===== src/rtl/fetch_unit_if.sv =====
// fetch_unit_if: signal bundle around the instruction-fetch stage.
//   imem_addr/imem_stall   fetch request to instruction memory
//   imem_rdata/imem_err    one-cycle-latency memory response
//   redirect_valid/target  single-cycle PC redirect from later stages
//   id_ready               decode accepts the current output
//   if_valid/pc/inst/fault entry delivered to decode
// Handshake: an entry transfers to decode in every cycle where
// if_valid=1 and id_ready=1. if_valid does not depend on id_ready, and
// the entry is held unchanged until it transfers (unless a redirect or
// reset flushes it).
// Modports: master = fetch stage, slave = memory/decode environment.
interface fetch_unit_if;
  logic [31:0] imem_addr;
  logic        imem_stall;
  logic [31:0] imem_rdata;
  logic        imem_err;
  logic        redirect_valid;
  logic [31:0] redirect_target;
  logic        id_ready;
  logic        if_valid;
  logic [31:0] if_pc;
  logic [31:0] if_inst;
  logic        if_fault;

  modport master (
    output imem_addr, imem_stall, if_valid, if_pc, if_inst, if_fault,
    input  imem_rdata, imem_err, redirect_valid, redirect_target, id_ready
  );

  modport slave (
    input  imem_addr, imem_stall, if_valid, if_pc, if_inst, if_fault,
    output imem_rdata, imem_err, redirect_valid, redirect_target, id_ready
  );
endinterface


===== src/rtl/fetch_unit.sv =====
// fetch_unit: MIPS32 instruction-fetch stage.
// Owns the PC, issues one request per cycle to a one-cycle-latency
// instruction memory, re-aligns the response with its PC and delivers
// {pc, inst, fault} to decode. A 2-entry skid FIFO absorbs the response
// in flight (and the one behind it) when decode stalls.
// Ports:
//   clk, rst   clock, synchronous active-high reset
//   bus        fetch_unit_if.master (memory, redirect and decode signals)
//   dbg_halt   1 while the fetch mode FSM is in HALT
module fetch_unit #(
  parameter logic [31:0] RESET_PC = 32'hBFC0_0000
) (
  input  logic          clk,
  input  logic          rst,
  fetch_unit_if.master  bus,
  output logic          dbg_halt
);

  typedef enum logic {RUN = 1'b0, HALT = 1'b1} mode_e;

  typedef struct packed {
    logic [31:0] pc;
    logic [31:0] inst;
    logic        fault;
  } entry_t;

  mode_e       mode_q, mode_d;
  logic [31:0] pc_q;
  logic        resp_valid_q;
  logic [31:0] resp_pc_q;
  logic        resp_inj_q;   // response was injected for a misaligned PC
  entry_t      fifo_q [2];   // fifo_q[0] is the head
  logic [1:0]  count_q;

  logic   can_fetch, issue, inject;
  logic   out_valid, handshake, push, pop;
  entry_t resp_entry, out_entry;

  // Request / handshake decode
  always_comb begin
    can_fetch = !rst && (mode_q == RUN) && (count_q == 2'd0) && !bus.redirect_valid;
    issue     = can_fetch && (pc_q[1:0] == 2'b00);
    // A misaligned PC produces exactly one fault entry: the pc is held,
    // so re-injection is blocked while the injected entry is pending.
    inject    = can_fetch && (pc_q[1:0] != 2'b00) && !resp_valid_q;

    resp_entry.pc    = resp_pc_q;
    resp_entry.fault = resp_inj_q || bus.imem_err;
    resp_entry.inst  = resp_entry.fault ? 32'h0 : bus.imem_rdata;

    out_entry = (count_q != 2'd0) ? fifo_q[0] : resp_entry;
    out_valid = !bus.redirect_valid && ((count_q != 2'd0) || resp_valid_q);
    handshake = out_valid && bus.id_ready;

    pop  = !bus.redirect_valid && (count_q != 2'd0) && bus.id_ready;
    push = !bus.redirect_valid && resp_valid_q && !((count_q == 2'd0) && bus.id_ready);
  end

  // Mode FSM: state register
  always_ff @(posedge clk) begin
    if (rst) mode_q <= RUN;
    else     mode_q <= mode_d;
  end

  // Mode FSM: next state. Redirect wins over a fault handshake.
  always_comb begin
    mode_d = mode_q;
    if (bus.redirect_valid)                mode_d = RUN;
    else if (handshake && out_entry.fault) mode_d = HALT;
  end

  // Mode FSM and datapath outputs
  always_comb begin
    dbg_halt       = (mode_q == HALT);
    bus.imem_addr  = pc_q;
    bus.imem_stall = !issue;
    bus.if_valid   = out_valid;
    bus.if_pc      = out_valid ? out_entry.pc    : 32'h0;
    bus.if_inst    = out_valid ? out_entry.inst  : 32'h0;
    bus.if_fault   = out_valid ? out_entry.fault : 1'b0;
  end

  // PC, response tracking and skid FIFO
  always_ff @(posedge clk) begin
    if (rst) begin
      pc_q         <= RESET_PC;
      resp_valid_q <= 1'b0;
      resp_pc_q    <= 32'h0;
      resp_inj_q   <= 1'b0;
      count_q      <= 2'd0;
    end else if (bus.redirect_valid) begin
      // Flush everything; the response in this cycle is dropped and no
      // request is issued, so nothing arrives next cycle either.
      pc_q         <= bus.redirect_target;
      resp_valid_q <= 1'b0;
      resp_inj_q   <= 1'b0;
      count_q      <= 2'd0;
    end else begin
      resp_valid_q <= issue || inject;
      if (issue || inject) begin
        resp_pc_q  <= pc_q;
        resp_inj_q <= inject;
      end
      if (issue) pc_q <= pc_q + 32'd4;

      case ({push, pop})
        2'b10: begin
          fifo_q[count_q[0]] <= resp_entry;
          count_q            <= count_q + 2'd1;
        end
        2'b01: begin
          fifo_q[0] <= fifo_q[1];
          count_q   <= count_q - 2'd1;
        end
        2'b11: begin
          if (count_q == 2'd2) begin
            fifo_q[0] <= fifo_q[1];
            fifo_q[1] <= resp_entry;
          end else begin
            fifo_q[0] <= resp_entry;
          end
        end
        default: ;
      endcase
    end
  end

endmodule

===== src/flat_wrapper.sv =====
// flat-port wrapper written by rule: the top's interface ports become plain ports
module fetch_unit_flat 
#(
  parameter logic [31:0] RESET_PC = 32'hBFC0_0000
)
  (clk, rst, dbg_halt, bus_imem_addr, bus_imem_stall, bus_if_valid, bus_if_pc, bus_if_inst, bus_if_fault, bus_imem_rdata, bus_imem_err, bus_redirect_valid, bus_redirect_target, bus_id_ready);
  fetch_unit_if bus_i ();
  input  logic clk;
  input  logic rst;
  output logic dbg_halt;
  output wire logic [$bits(bus_i.imem_addr)-1:0] bus_imem_addr;
  output wire logic [$bits(bus_i.imem_stall)-1:0] bus_imem_stall;
  output wire logic [$bits(bus_i.if_valid)-1:0] bus_if_valid;
  output wire logic [$bits(bus_i.if_pc)-1:0] bus_if_pc;
  output wire logic [$bits(bus_i.if_inst)-1:0] bus_if_inst;
  output wire logic [$bits(bus_i.if_fault)-1:0] bus_if_fault;
  input wire logic [$bits(bus_i.imem_rdata)-1:0] bus_imem_rdata;
  input wire logic [$bits(bus_i.imem_err)-1:0] bus_imem_err;
  input wire logic [$bits(bus_i.redirect_valid)-1:0] bus_redirect_valid;
  input wire logic [$bits(bus_i.redirect_target)-1:0] bus_redirect_target;
  input wire logic [$bits(bus_i.id_ready)-1:0] bus_id_ready;
  assign bus_imem_addr = bus_i.imem_addr;
  assign bus_imem_stall = bus_i.imem_stall;
  assign bus_if_valid = bus_i.if_valid;
  assign bus_if_pc = bus_i.if_pc;
  assign bus_if_inst = bus_i.if_inst;
  assign bus_if_fault = bus_i.if_fault;
  assign bus_i.imem_rdata = bus_imem_rdata;
  assign bus_i.imem_err = bus_imem_err;
  assign bus_i.redirect_valid = bus_redirect_valid;
  assign bus_i.redirect_target = bus_redirect_target;
  assign bus_i.id_ready = bus_id_ready;
  fetch_unit #(.RESET_PC(RESET_PC)) u_core (.clk(clk), .rst(rst), .bus(bus_i), .dbg_halt(dbg_halt));
endmodule

===== config.mk =====
export PLATFORM = asap7
export DESIGN_NAME = fetch_unit_flat
export DESIGN_NICKNAME = d
export VERILOG_FILES = /design/src/rtl/fetch_unit_if.sv /design/src/rtl/fetch_unit.sv /design/src/flat_wrapper.sv
export SDC_FILE = /design/constraint.sdc
export NUM_CORES = 1
export LEC_CHECK = 0
export BUFFER_PORTS_ARGS = -buffer_cell BUFx2_ASAP7_75t_R
export CORE_ASPECT_RATIO = 1.25
export CORE_MARGIN = 1
export CORE_UTILIZATION = 35
export CORNER = TC
export DETAILED_ROUTE_END_ITERATION = 16
export PLACE_DENSITY = 0.53
export SYNTH_ARGS = -nofsm -noshare
export SYNTH_HDL_FRONTEND = slang
export SYNTH_SLANG_ARGS = --single-unit

===== constraint.sdc =====
# times in ps, capacitances in fF
create_clock -name clk -period 750 [get_ports clk]
set_clock_uncertainty 10 [all_clocks]
set_input_delay 0 -clock clk [delete_from_list [all_inputs] [get_ports clk]]
set_output_delay 0 -clock clk [all_outputs]
set_load 5 [all_outputs]

Word level (Yosys, flattened, before mapping)
Memory sizes are Yosys's and may differ from the RTL's. Cells that the tools add are included.

Order comparisons: 0. Bitwise logic cells: 4. Add/subtract/negate cells: 3. Shift-type cells: 0. Equality and inequality tests: 4. Reduce and logical (&&, ||, !) cells: 31. Muxes and demuxes: 31. $mul: 0. Div/mod/pow operators: 0.

Operator list (number): $mux 65 (4); $mux 32 (5); $reduce_or 65->1 (1); $add 32x3->32 const B (1); $mux 1 (21); $logic_and 1x1->1 (14); $reduce_bool 2->1 (4); $eq 2x2->1 const B (3); $logic_not 1->1 (5); $logic_not 2->1 (2); $pmux 2 s2 (1); $logic_or 1x1->1 (3); $add 2x1->2 const B (1); $eq 2x1->1 const B (1); $not 1->1 (2); $or 1x1->1 (2); $reduce_and 2->1 (1); $reduce_or 2->1 (1); $sub 2x1->2 const B (1).

RAM bits: 130. Output and inout bits: 100. Input bits: 69. Flip-flop bits (word level): 69. Memory bits (read-only): 0. Latch bits: 0. Memories: 1. Logic and storage cells: 80.

Memories: u_core.fifo_q (words 2, width 65, read ports 2, clocked after Yosys merged registers in 0, wr ports 2, RTL line fetch_unit.sv:32) `entry_t fifo_q [2];`.

Depth between registers and ports, before layout
Gate-level depths: netlist of run 1.

Depth in word-level cells: 13. Mapped depth: 9. Depth with buffers taken out: 6.

Worst setup path before layout of run 1
Ideal clock, no wire load.

Kind: register to register. Start: register u_core.pc_q[6] (netlist: u_core.bus.imem_addr[6]). End: register u_core.pc_q[19] (netlist: u_core.bus.imem_addr[19]). Data required time: 719.9 ps. Slack: 439.1 ps. Arrival time: 280.8 ps. Clock period less this slack: 310.9 ps. Setup time: 20.1 ps. Cell stages (with the launch flop): 7. Cell sequence: DFFHQNx1 -> OR4x1 -> OR3x1 -> BUFx2 -> OR4x1 -> XNOR2x2 -> OA211x2.

Cells in the longest elaborated chain, start to end: 3.

Ends and longest elaborated chain: start: declaration (RTL line fetch_unit.sv:28) `logic [31:0] pc_q;`; start signal: assignment (RTL line fetch_unit.sv:94) `pc_q <= bus.redirect_target;`; start signal: assignment (RTL line fetch_unit.sv:104) `if (issue) pc_q <= pc_q + 32'd4;`; $add 32x3->32 (RTL line fetch_unit.sv:104); $mux 32 (RTL line fetch_unit.sv:104); $mux 32 (RTL line fetch_unit.sv:91) `end else if (bus.redirect_valid) begin`.

No other way between the ends. The select of a mux whose other input is x is not followed. A chain may end at the register's enable or synchronous reset.

Final worst setup path of run 1
Start: register u_core.count_q[0]. End: register u_core.pc_q[28] (netlist: u_core.bus.imem_addr[28]).

Cells in the longest elaborated chain, start to end: 5.

Ends and longest elaborated chain: start: declaration (RTL line fetch_unit.sv:33) `logic [1:0] count_q;`; start signal: assignment (RTL line fetch_unit.sv:109) `count_q <= count_q + 2'd1;`; start signal: assignment (RTL line fetch_unit.sv:113) `count_q <= count_q - 2'd1;`; $logic_not 2->1 (RTL line fetch_unit.sv:41) `can_fetch = !rst && (mode_q == RUN) && (count_q == 2'd0) && !bus.redirect_valid;`; $logic_and 1x1->1 (2 in a row) (RTL line fetch_unit.sv:41); $logic_and 1x1->1 (RTL line fetch_unit.sv:42) `issue = can_fetch && (pc_q[1:0] == 2'b00);`; $reduce_bool 2->1 (no source line).

No other way between the ends.

==> summary.txt, run 1 <==
Placement
  • Post-Place Worst Slack: 208.6 ps
  • Hpwl dp: 2.263 mm
  • GPL Wtd Cong: 0.5268
  • Placed Area: 158.3 µm²
  • Port bufs: 168
  • # placed instances: 1438

Critical path
  • Slowest-stage cell, CP: AND5x2
  • Crit path largest cell delay: 126 ps
  • Arrival time at the worst endpoint: 627 ps
  • Reg2reg start: u_core.count_q[0]
  • Critical path buffers and inverters: 3
  • CP delay by family, top: simple AND/OR/NAND/NOR gates
  • CP cell instances: AND2x4 -> AND5x2 -> INVx3 -> AND2x2 -> AO22x1 -> BUFx2 -> OR3x1 -> BUFx2
  • Crit Path Max Fanout: 60
  • Setup crit end kind: flip-flop
  • Critical path's most frequent cell: BUFx2
  • Worst Setup Start Kind: flip-flop
  • Critical path class: reg -> reg
  • CP required: 814 ps
  • CP startpoint: u_core.count_q[0]

Die
  • Core Area: 415.2 µm²
  • Die W: 20.38 µm
  • Ports: 169
  • Row cnt: 84
  • Die Y: 24.98 µm
  • Die area: 509.1 µm²
  • Initial Utilization: 0.3561

Logic synthesis
  • Top_reg_cell synth: DFFHQNx1
  • Cell variety after synth: 33
  • Top post-synthesis cells by area: DFFHQNx1 (39%), OA211x2 (13%), NAND2x1 (10%)
  • Post-synthesis sequential area ratio: 0.3925
  • Synth area leader: DFFHQNx1
  • YS warnings: 1
  • Synth Register Bits: 199
  • Net Count, Synth: 1265
  • Synthesized area: 147.9 µm²
  • Post-synth top area share: 0.3925
  • Cells after Synth: 1196
  • Mean Syn Cell Area: 0.1236 µm²
  • Ys async rst share: 0

Power
  • Leak pwr: 173.5 nW
  • Total chip power: 0.001003 W
  • Maximum VDD drop: 2.582 mV
  • Sequential power share: 0.450
  • Switching share of power: 0.2644
  • Combinational Power Share: 0.194
  • Pint: 0.0007375 W
  • Clock power frac: 0.356
  • Net switching power: 0.0002652 W
  • P per Cell Area: 5460 nW/µm²

Clock network
  • Number of hold buffers added after cts: 229
  • Clock Sinks: 199
  • CTS tree: built
  • Clock Latency Late Sink: 80 ps
  • Htree depth: 4
  • Clock slew at reported path FFs: 15 ps
  • Inserted Clock Buffers: 17
  • Post-CTS setup buffer count: 0
  • Clk Tree Root Cell: BUFx8
  • Longest Clk Path Bufs: 2
  • Post-CTS sizing: 0

Global route
  • Largest net degree at the start of global routing: 107
  • Grt total ovfl: 0
  • Vias in the first global route: 11000
  • Total GRT Usage: 0.08497
  • First-pass GRT wire length: 5.568 mm

Layout
  • Most frequent cells in the layout: BUFx2 (397), DFFHQNx1 (199), NAND2x1 (176), OA211x2 (171), INVx1 (140)
  • Commonest non-fill, non-tap cell in the layout: BUFx2
  • Share of cells above drive strength 1: 0.4801
  • Multi-input logic area: 75.80 µm²
  • Final instance area: 183.7 µm²
  • Fillers: 2131
  • Area delta synth->final: 24.23%
  • Finished Layout Cells: 1699
  • # diodes: 0
  • Nets@finish: 1587
  • FF/Latch Area: 58.03 µm²

Drt
  • Avg WL per Cell: 2.101 µm
  • DR vias: 11750
  • Vias per inst: 6.918
  • M3 WL: 1.698 mm
  • Residual DRC: 0
  • M4 wire len: 296 µm
  • M2 wire length: 1.496 mm
  • First drt pass iteration count: 4
  • 1st-iter DRT viols: 313
  • Final Routed Wirelength: 3.569 mm
  • Post-route ant nets: 0

Flow run
  • Max-Cap Viols: 0

Timing
  • Normalized max-slew margin: 0.1598
  • Fmax: 1.778 GHz
  • Worst Max-Slew Pin Slew: 268.9 ps
  • Max-slew violation count: 0
  • Final Hold Fails: 0
  • Finish-stage setup viols: 0
  • Sum of negative setup slack: 0 ps
  • RSZ-0062 raised after global routing: false
  • Tmin final: 562.6 ps
  • Tcrit/Tclk final: 0.7501
  • Setup WS post-layout: 187.4 ps

Hold path
  • Worst min path class: in -> reg
  • HP Start: bus_redirect_target[18]

Run status
  • Status: finished, final reports clean
==> power by group through the flow <==
stage	combinational, W	sequential (W)	clock [W]
final	0.000195	0.000451	0.000357
after global routing	0.000205	0.000454	0.000370
after floorplan	0.000150	0.000456	0
after CTS	0.000195	0.000452	0.000361
after global placement	0.000172	0.000461	0
after detailed placement	0.000173	0.000461	0
==> sequential cells by signal, summed over array words and instances (netlist names) <==
name / count
u_core.count_q: 2
u_core.resp_valid_q: 1
u_core.resp_pc_q: 32
u_core.fifo_q: 130
u_core.bus.imem_addr: 32
u_core.resp_inj_q: 1
u_core.dbg_halt: 1
==> kinds of logic after synthesis <==
| logic type | synth area share |
|---|---|
| buffers and inverters | 0.09496 |
| AND/OR/NAND/NOR | 0.2289 |
| AO/OA/AOI/OAI | 0.2729 |
| flip-flops | 0.3925 |
| XOR/XNOR | 0.01085 |
==> worst min-delay path, stage by stage <==
cell and delay [ps]:
BUFx2 15, BUFx2 17, BUFx2 17, AND2x2 17, BUFx2 17, AO221x1 25
==> path summary, 6_finish.rpt <==
| check | depth (start not counted) | end | slack (ps) |
|---|---|---|---|
| max | 8 | u_core.bus.imem_addr[28] | 187 |
| min | 6 | u_core.bus.imem_addr[18] | 4 |
| max reg2reg | 8 | u_core.bus.imem_addr[28] | 187 |
| min reg2reg | 1 | u_core.fifo_q[0][12] | 45 |
==> metrics by stage <==
stage | utilization | hold WS (ps)
after detailed placement | 0.3812 | 15.82
after floorplan | - | -2.704
final | 0.4424 | 4.079
after global routing | 0.4424 | 2.433
after CTS | 0.4424 | 1.192
after global placement | 0.3812 | 16.01
==> cells in the mapped netlist (all sizes together) (2+ instances only) <==
master,instances
AND2,11
AND3,41
AND4,5
AO21,50
AO221,4
AO31,2
AO32,4
AOI21,38
AOI22,3
BUF,105
DFFHQN,199
INV,141
NAND2,176
NAND3,2
NOR2,11
OA21,82
OA211,171
OAI21,7
OR2,15
OR3,95
OR4,17
OR5,2
XNOR2,9
==> routing by layer <==
layer | part of all wire | vias to the layer above | global-route usage
M7 | 0 | - | 0
M6 | 0 | 0 | 0
M5 | 0.022 | 0 | 0.01856
M4 | 0.083 | 75 | 0.02592
M3 | 0.48 | 510 | 0.1711
M2 | 0.42 | 6421 | 0.1972
M1 | - | 4748 | -
==> area by class of cell <==
type | count | share of cell area
tap | 168 | 0.02667
inverter | 141 | 0.03374
sequential | 199 | 0.3159
clock inverter | 8 | 0.006271
timing repair buffer | 408 | 0.1634
multi-input combinational | 751 | 0.4127
clock buffer | 24 | 0.04128
Power figures use the tool's default switching activity.
==> run 2, diff against run 1 <==
clock period = 520 ps   (was 750 ps; I/O delays follow)
==> run 2 against run 1 <==
Non-clock buffer count up 3. First-iteration DRC count down 0.96%. Highest routed layer unchanged. Cell area up 0.13%. Largest cell class unchanged. Critical path depth down 2. Worst setup slack worse by 130 ps. Final cell count up 0.18%. Worst hold slack better by 0.22 ps. Clock power up 44%.
==> summary.txt, run 2 (synthesis results as in run 1) <==
Run status
  • Status: finished, final reports clean

Clock network
  • Clock Sinks: 199 (unchanged)
  • Inserted Clock Buffers: 17 (unchanged)
  • CTS tree: built
  • Clk Tree Root Cell: BUFx8
  • Clock slew at reported path FFs: 18 ps (+3 ps)
  • Htree depth: 4 (unchanged)
  • Number of hold buffers added after cts: 225 (-1.7%)
  • Clock Latency Late Sink: 82 ps (+2 ps)
  • Post-CTS sizing: 0 (unchanged)
  • Longest Clk Path Bufs: 2 (unchanged)
  • Post-CTS setup buffer count: 0 (unchanged)

Drt
  • 1st-iter DRT viols: 310 (-0.96%)
  • Residual DRC: 0 (unchanged)
  • Final Routed Wirelength: 3.625 mm (+1.6%)
  • Vias per inst: 6.927 (+0.13%)
  • DR vias: 11790 (+0.31%)
  • Post-route ant nets: 0 (unchanged)
  • First drt pass iteration count: 4 (unchanged)
  • Avg WL per Cell: 2.130 µm (+1.4%)

Timing
  • Tcrit/Tclk final: 0.8936 (+0.1436)
  • Finish-stage setup viols: 0 (unchanged)
  • Normalized max-slew margin: 0.1564 (-0.003387)
  • Tmin final: 464.7 ps (-97.86 ps)
  • Fmax: 2.152 GHz (+21%)
  • Worst Max-Slew Pin Slew: 270.0 ps (+1.084 ps)
  • Sum of negative setup slack: 0 ps (unchanged)
  • Final Hold Fails: 0 (unchanged)
  • RSZ-0062 raised after global routing: false
  • Worst Hold Slack: 4.301 ps (+0.2227 ps)
  • Max-slew violation count: 0 (unchanged)

Global route
  • First-pass GRT wire length: 5.612 mm (+0.79%)
  • Largest net degree at the start of global routing: 129 (+21%)
  • Vias in the first global route: 10870 (-1.2%)
  • Total GRT Usage: 0.08647 (+0.001492)
  • Grt total ovfl: 0 (unchanged)

Power
  • Maximum VDD drop: 3.471 mV (+34%)
  • Leak pwr: 174.7 nW (+0.69%)
  • P per Cell Area: 7871 nW/µm² (+44%)

Critical path
  • Reg2reg start: u_core.count_q[0]
  • R2R depth: 6 (-2)
  • Setup crit end kind: flip-flop
  • RR Endpoint: u_core.fifo_q[0][10]
  • Critical path class: reg -> reg
  • FF-to-FF setup slack: 55 ps (-132 ps)
  • Arrival time at the worst endpoint: 518 ps (-109 ps)
  • Crit Path Max Fanout: 128 (+110%)
  • CP required: 573 ps (-241 ps)
  • Worst Setup Start Kind: flip-flop

Layout
  • Most frequent cells in the layout: BUFx2 (393), DFFHQNx1 (199), NAND2x1 (176), OA211x2 (171), INVx1 (140)
  • Commonest non-fill, non-tap cell in the layout: BUFx2
  • # diodes: 0 (unchanged)
  • Most flop-heavy register: u_core.fifo_q
  • Nets@finish: 1590 (+0.19%)
  • Fillers: 2187 (+2.6%)
  • Area delta synth->final: 24.39%
  • Share of cells above drive strength 1: 0.4811 (+0.001017)
  • Max reg flops: 130 (unchanged)
  • Multi-input logic area: 75.80 µm² (unchanged)
  • FF/Latch Area: 58.03 µm² (unchanged)

Hold path
  • HP Start: bus_imem_rdata[18]
  • Worst Hold End: u_core.fifo_q[1][19]
  • Worst min path class: in -> reg
  • Worst Hold Path Cells: 6 (unchanged)

Die
  • Core Area: 415.2 µm² (unchanged)
  • Row cnt: 84 (unchanged)
  • Die W: 20.38 µm (unchanged)
  • Ports: 169 (unchanged)
  • Initial Utilization: 0.3561 (unchanged)
  • Die Y: 24.98 µm (unchanged)
  • Die area: 509.1 µm² (unchanged)

Placement
  • Hpwl dp: 2.332 mm (+3.0%)
  • Port bufs: 168 (unchanged)
  • GPL Wtd Cong: 0.5314 (+0.87%)

Flow run
  • Max-Cap Viols: 0 (unchanged)
run 2: cell count changes in the layout (fill, tap and decap cells not counted):
cell and delta:
BUFx10 -1, BUFx2 -4, BUFx3 +5, BUFx6f +1
CKINVDCx5p33 -1, INVx3 -3, INVx5 +3, INVx6 +2
INVx8 +1
run 2: final cells by class:
cell class	instances	area share
Timing Repair Buffer	411	0.1659
Sequential cell	199	0.3155
Inverter	141	0.03369
Multi-Input combinational cell	751	0.4122
Clock inverter	10	0.007056
Clock buffer	22	0.03900
Tap cell	168	0.02664
run 2: worst max-delay path by stage:
stage                            startpoint                        to  slack, ps  depth (start not counted)
CTS                       u_core.count_q[0]            bus_if_inst[9]         84                          4
detailed placement        u_core.count_q[0]      u_core.fifo_q[0][25]        103                          6
global route              u_core.count_q[0]       u_core.fifo_q[0][7]         43                          6
floorplan           u_core.bus.imem_addr[6]  u_core.bus.imem_addr[19]        209                          6
global placement          u_core.count_q[0]      u_core.fifo_q[0][19]        106                          6
finish                    u_core.count_q[0]      u_core.fifo_q[0][10]         55                          6
run 2: report_power, final:
group	leakage, nW	internal, W	switching (W)
sequential	44.8	0.000594	0.0000561
combinational	117	0.000148	0.000134
clock	12.8	0.000310	0.000205
total	175	0.00105	0.000396
run 2: critical path, cell delays in order (launching register included):
cell,delay [ps]
DFFHQNx1,79
AND2x4,34
BUFx3,70
OR3x1,55
BUFx10,44
OA211x2,76
AOI21x1,14
run 2: metal layers:
layer  GRT usage  wire length [µm]  up-vias
M2        0.2027              1528     6452
M3        0.1757              1748      496
M1             -                 -     4754
M4       0.02112               272       88
M7             0                 0        -
M5       0.02000                77        0
M6             0                 0        0
run 2: per-stage QoR:
| step | utilization | instance area, µm² | power (W) | worst slack (ps) | std cells |
|---|---|---|---|---|---|
| after floorplan | - | 147.9 | 0.0008742 | 209.1 | 1196 |
| after global placement | 0.3831 | 159.0 | 0.0009151 | 106.0 | 1445 |
| after detailed placement | 0.3831 | 159.0 | 0.0009169 | 102.8 | 1445 |
| after CTS | 0.4430 | 183.9 | 0.001454 | 84.47 | 1702 |
| after global routing | 0.4430 | 183.9 | 0.001486 | 43.07 | 1702 |
| final | 0.4430 | 183.9 | 0.001448 | 55.31 | 1702 |
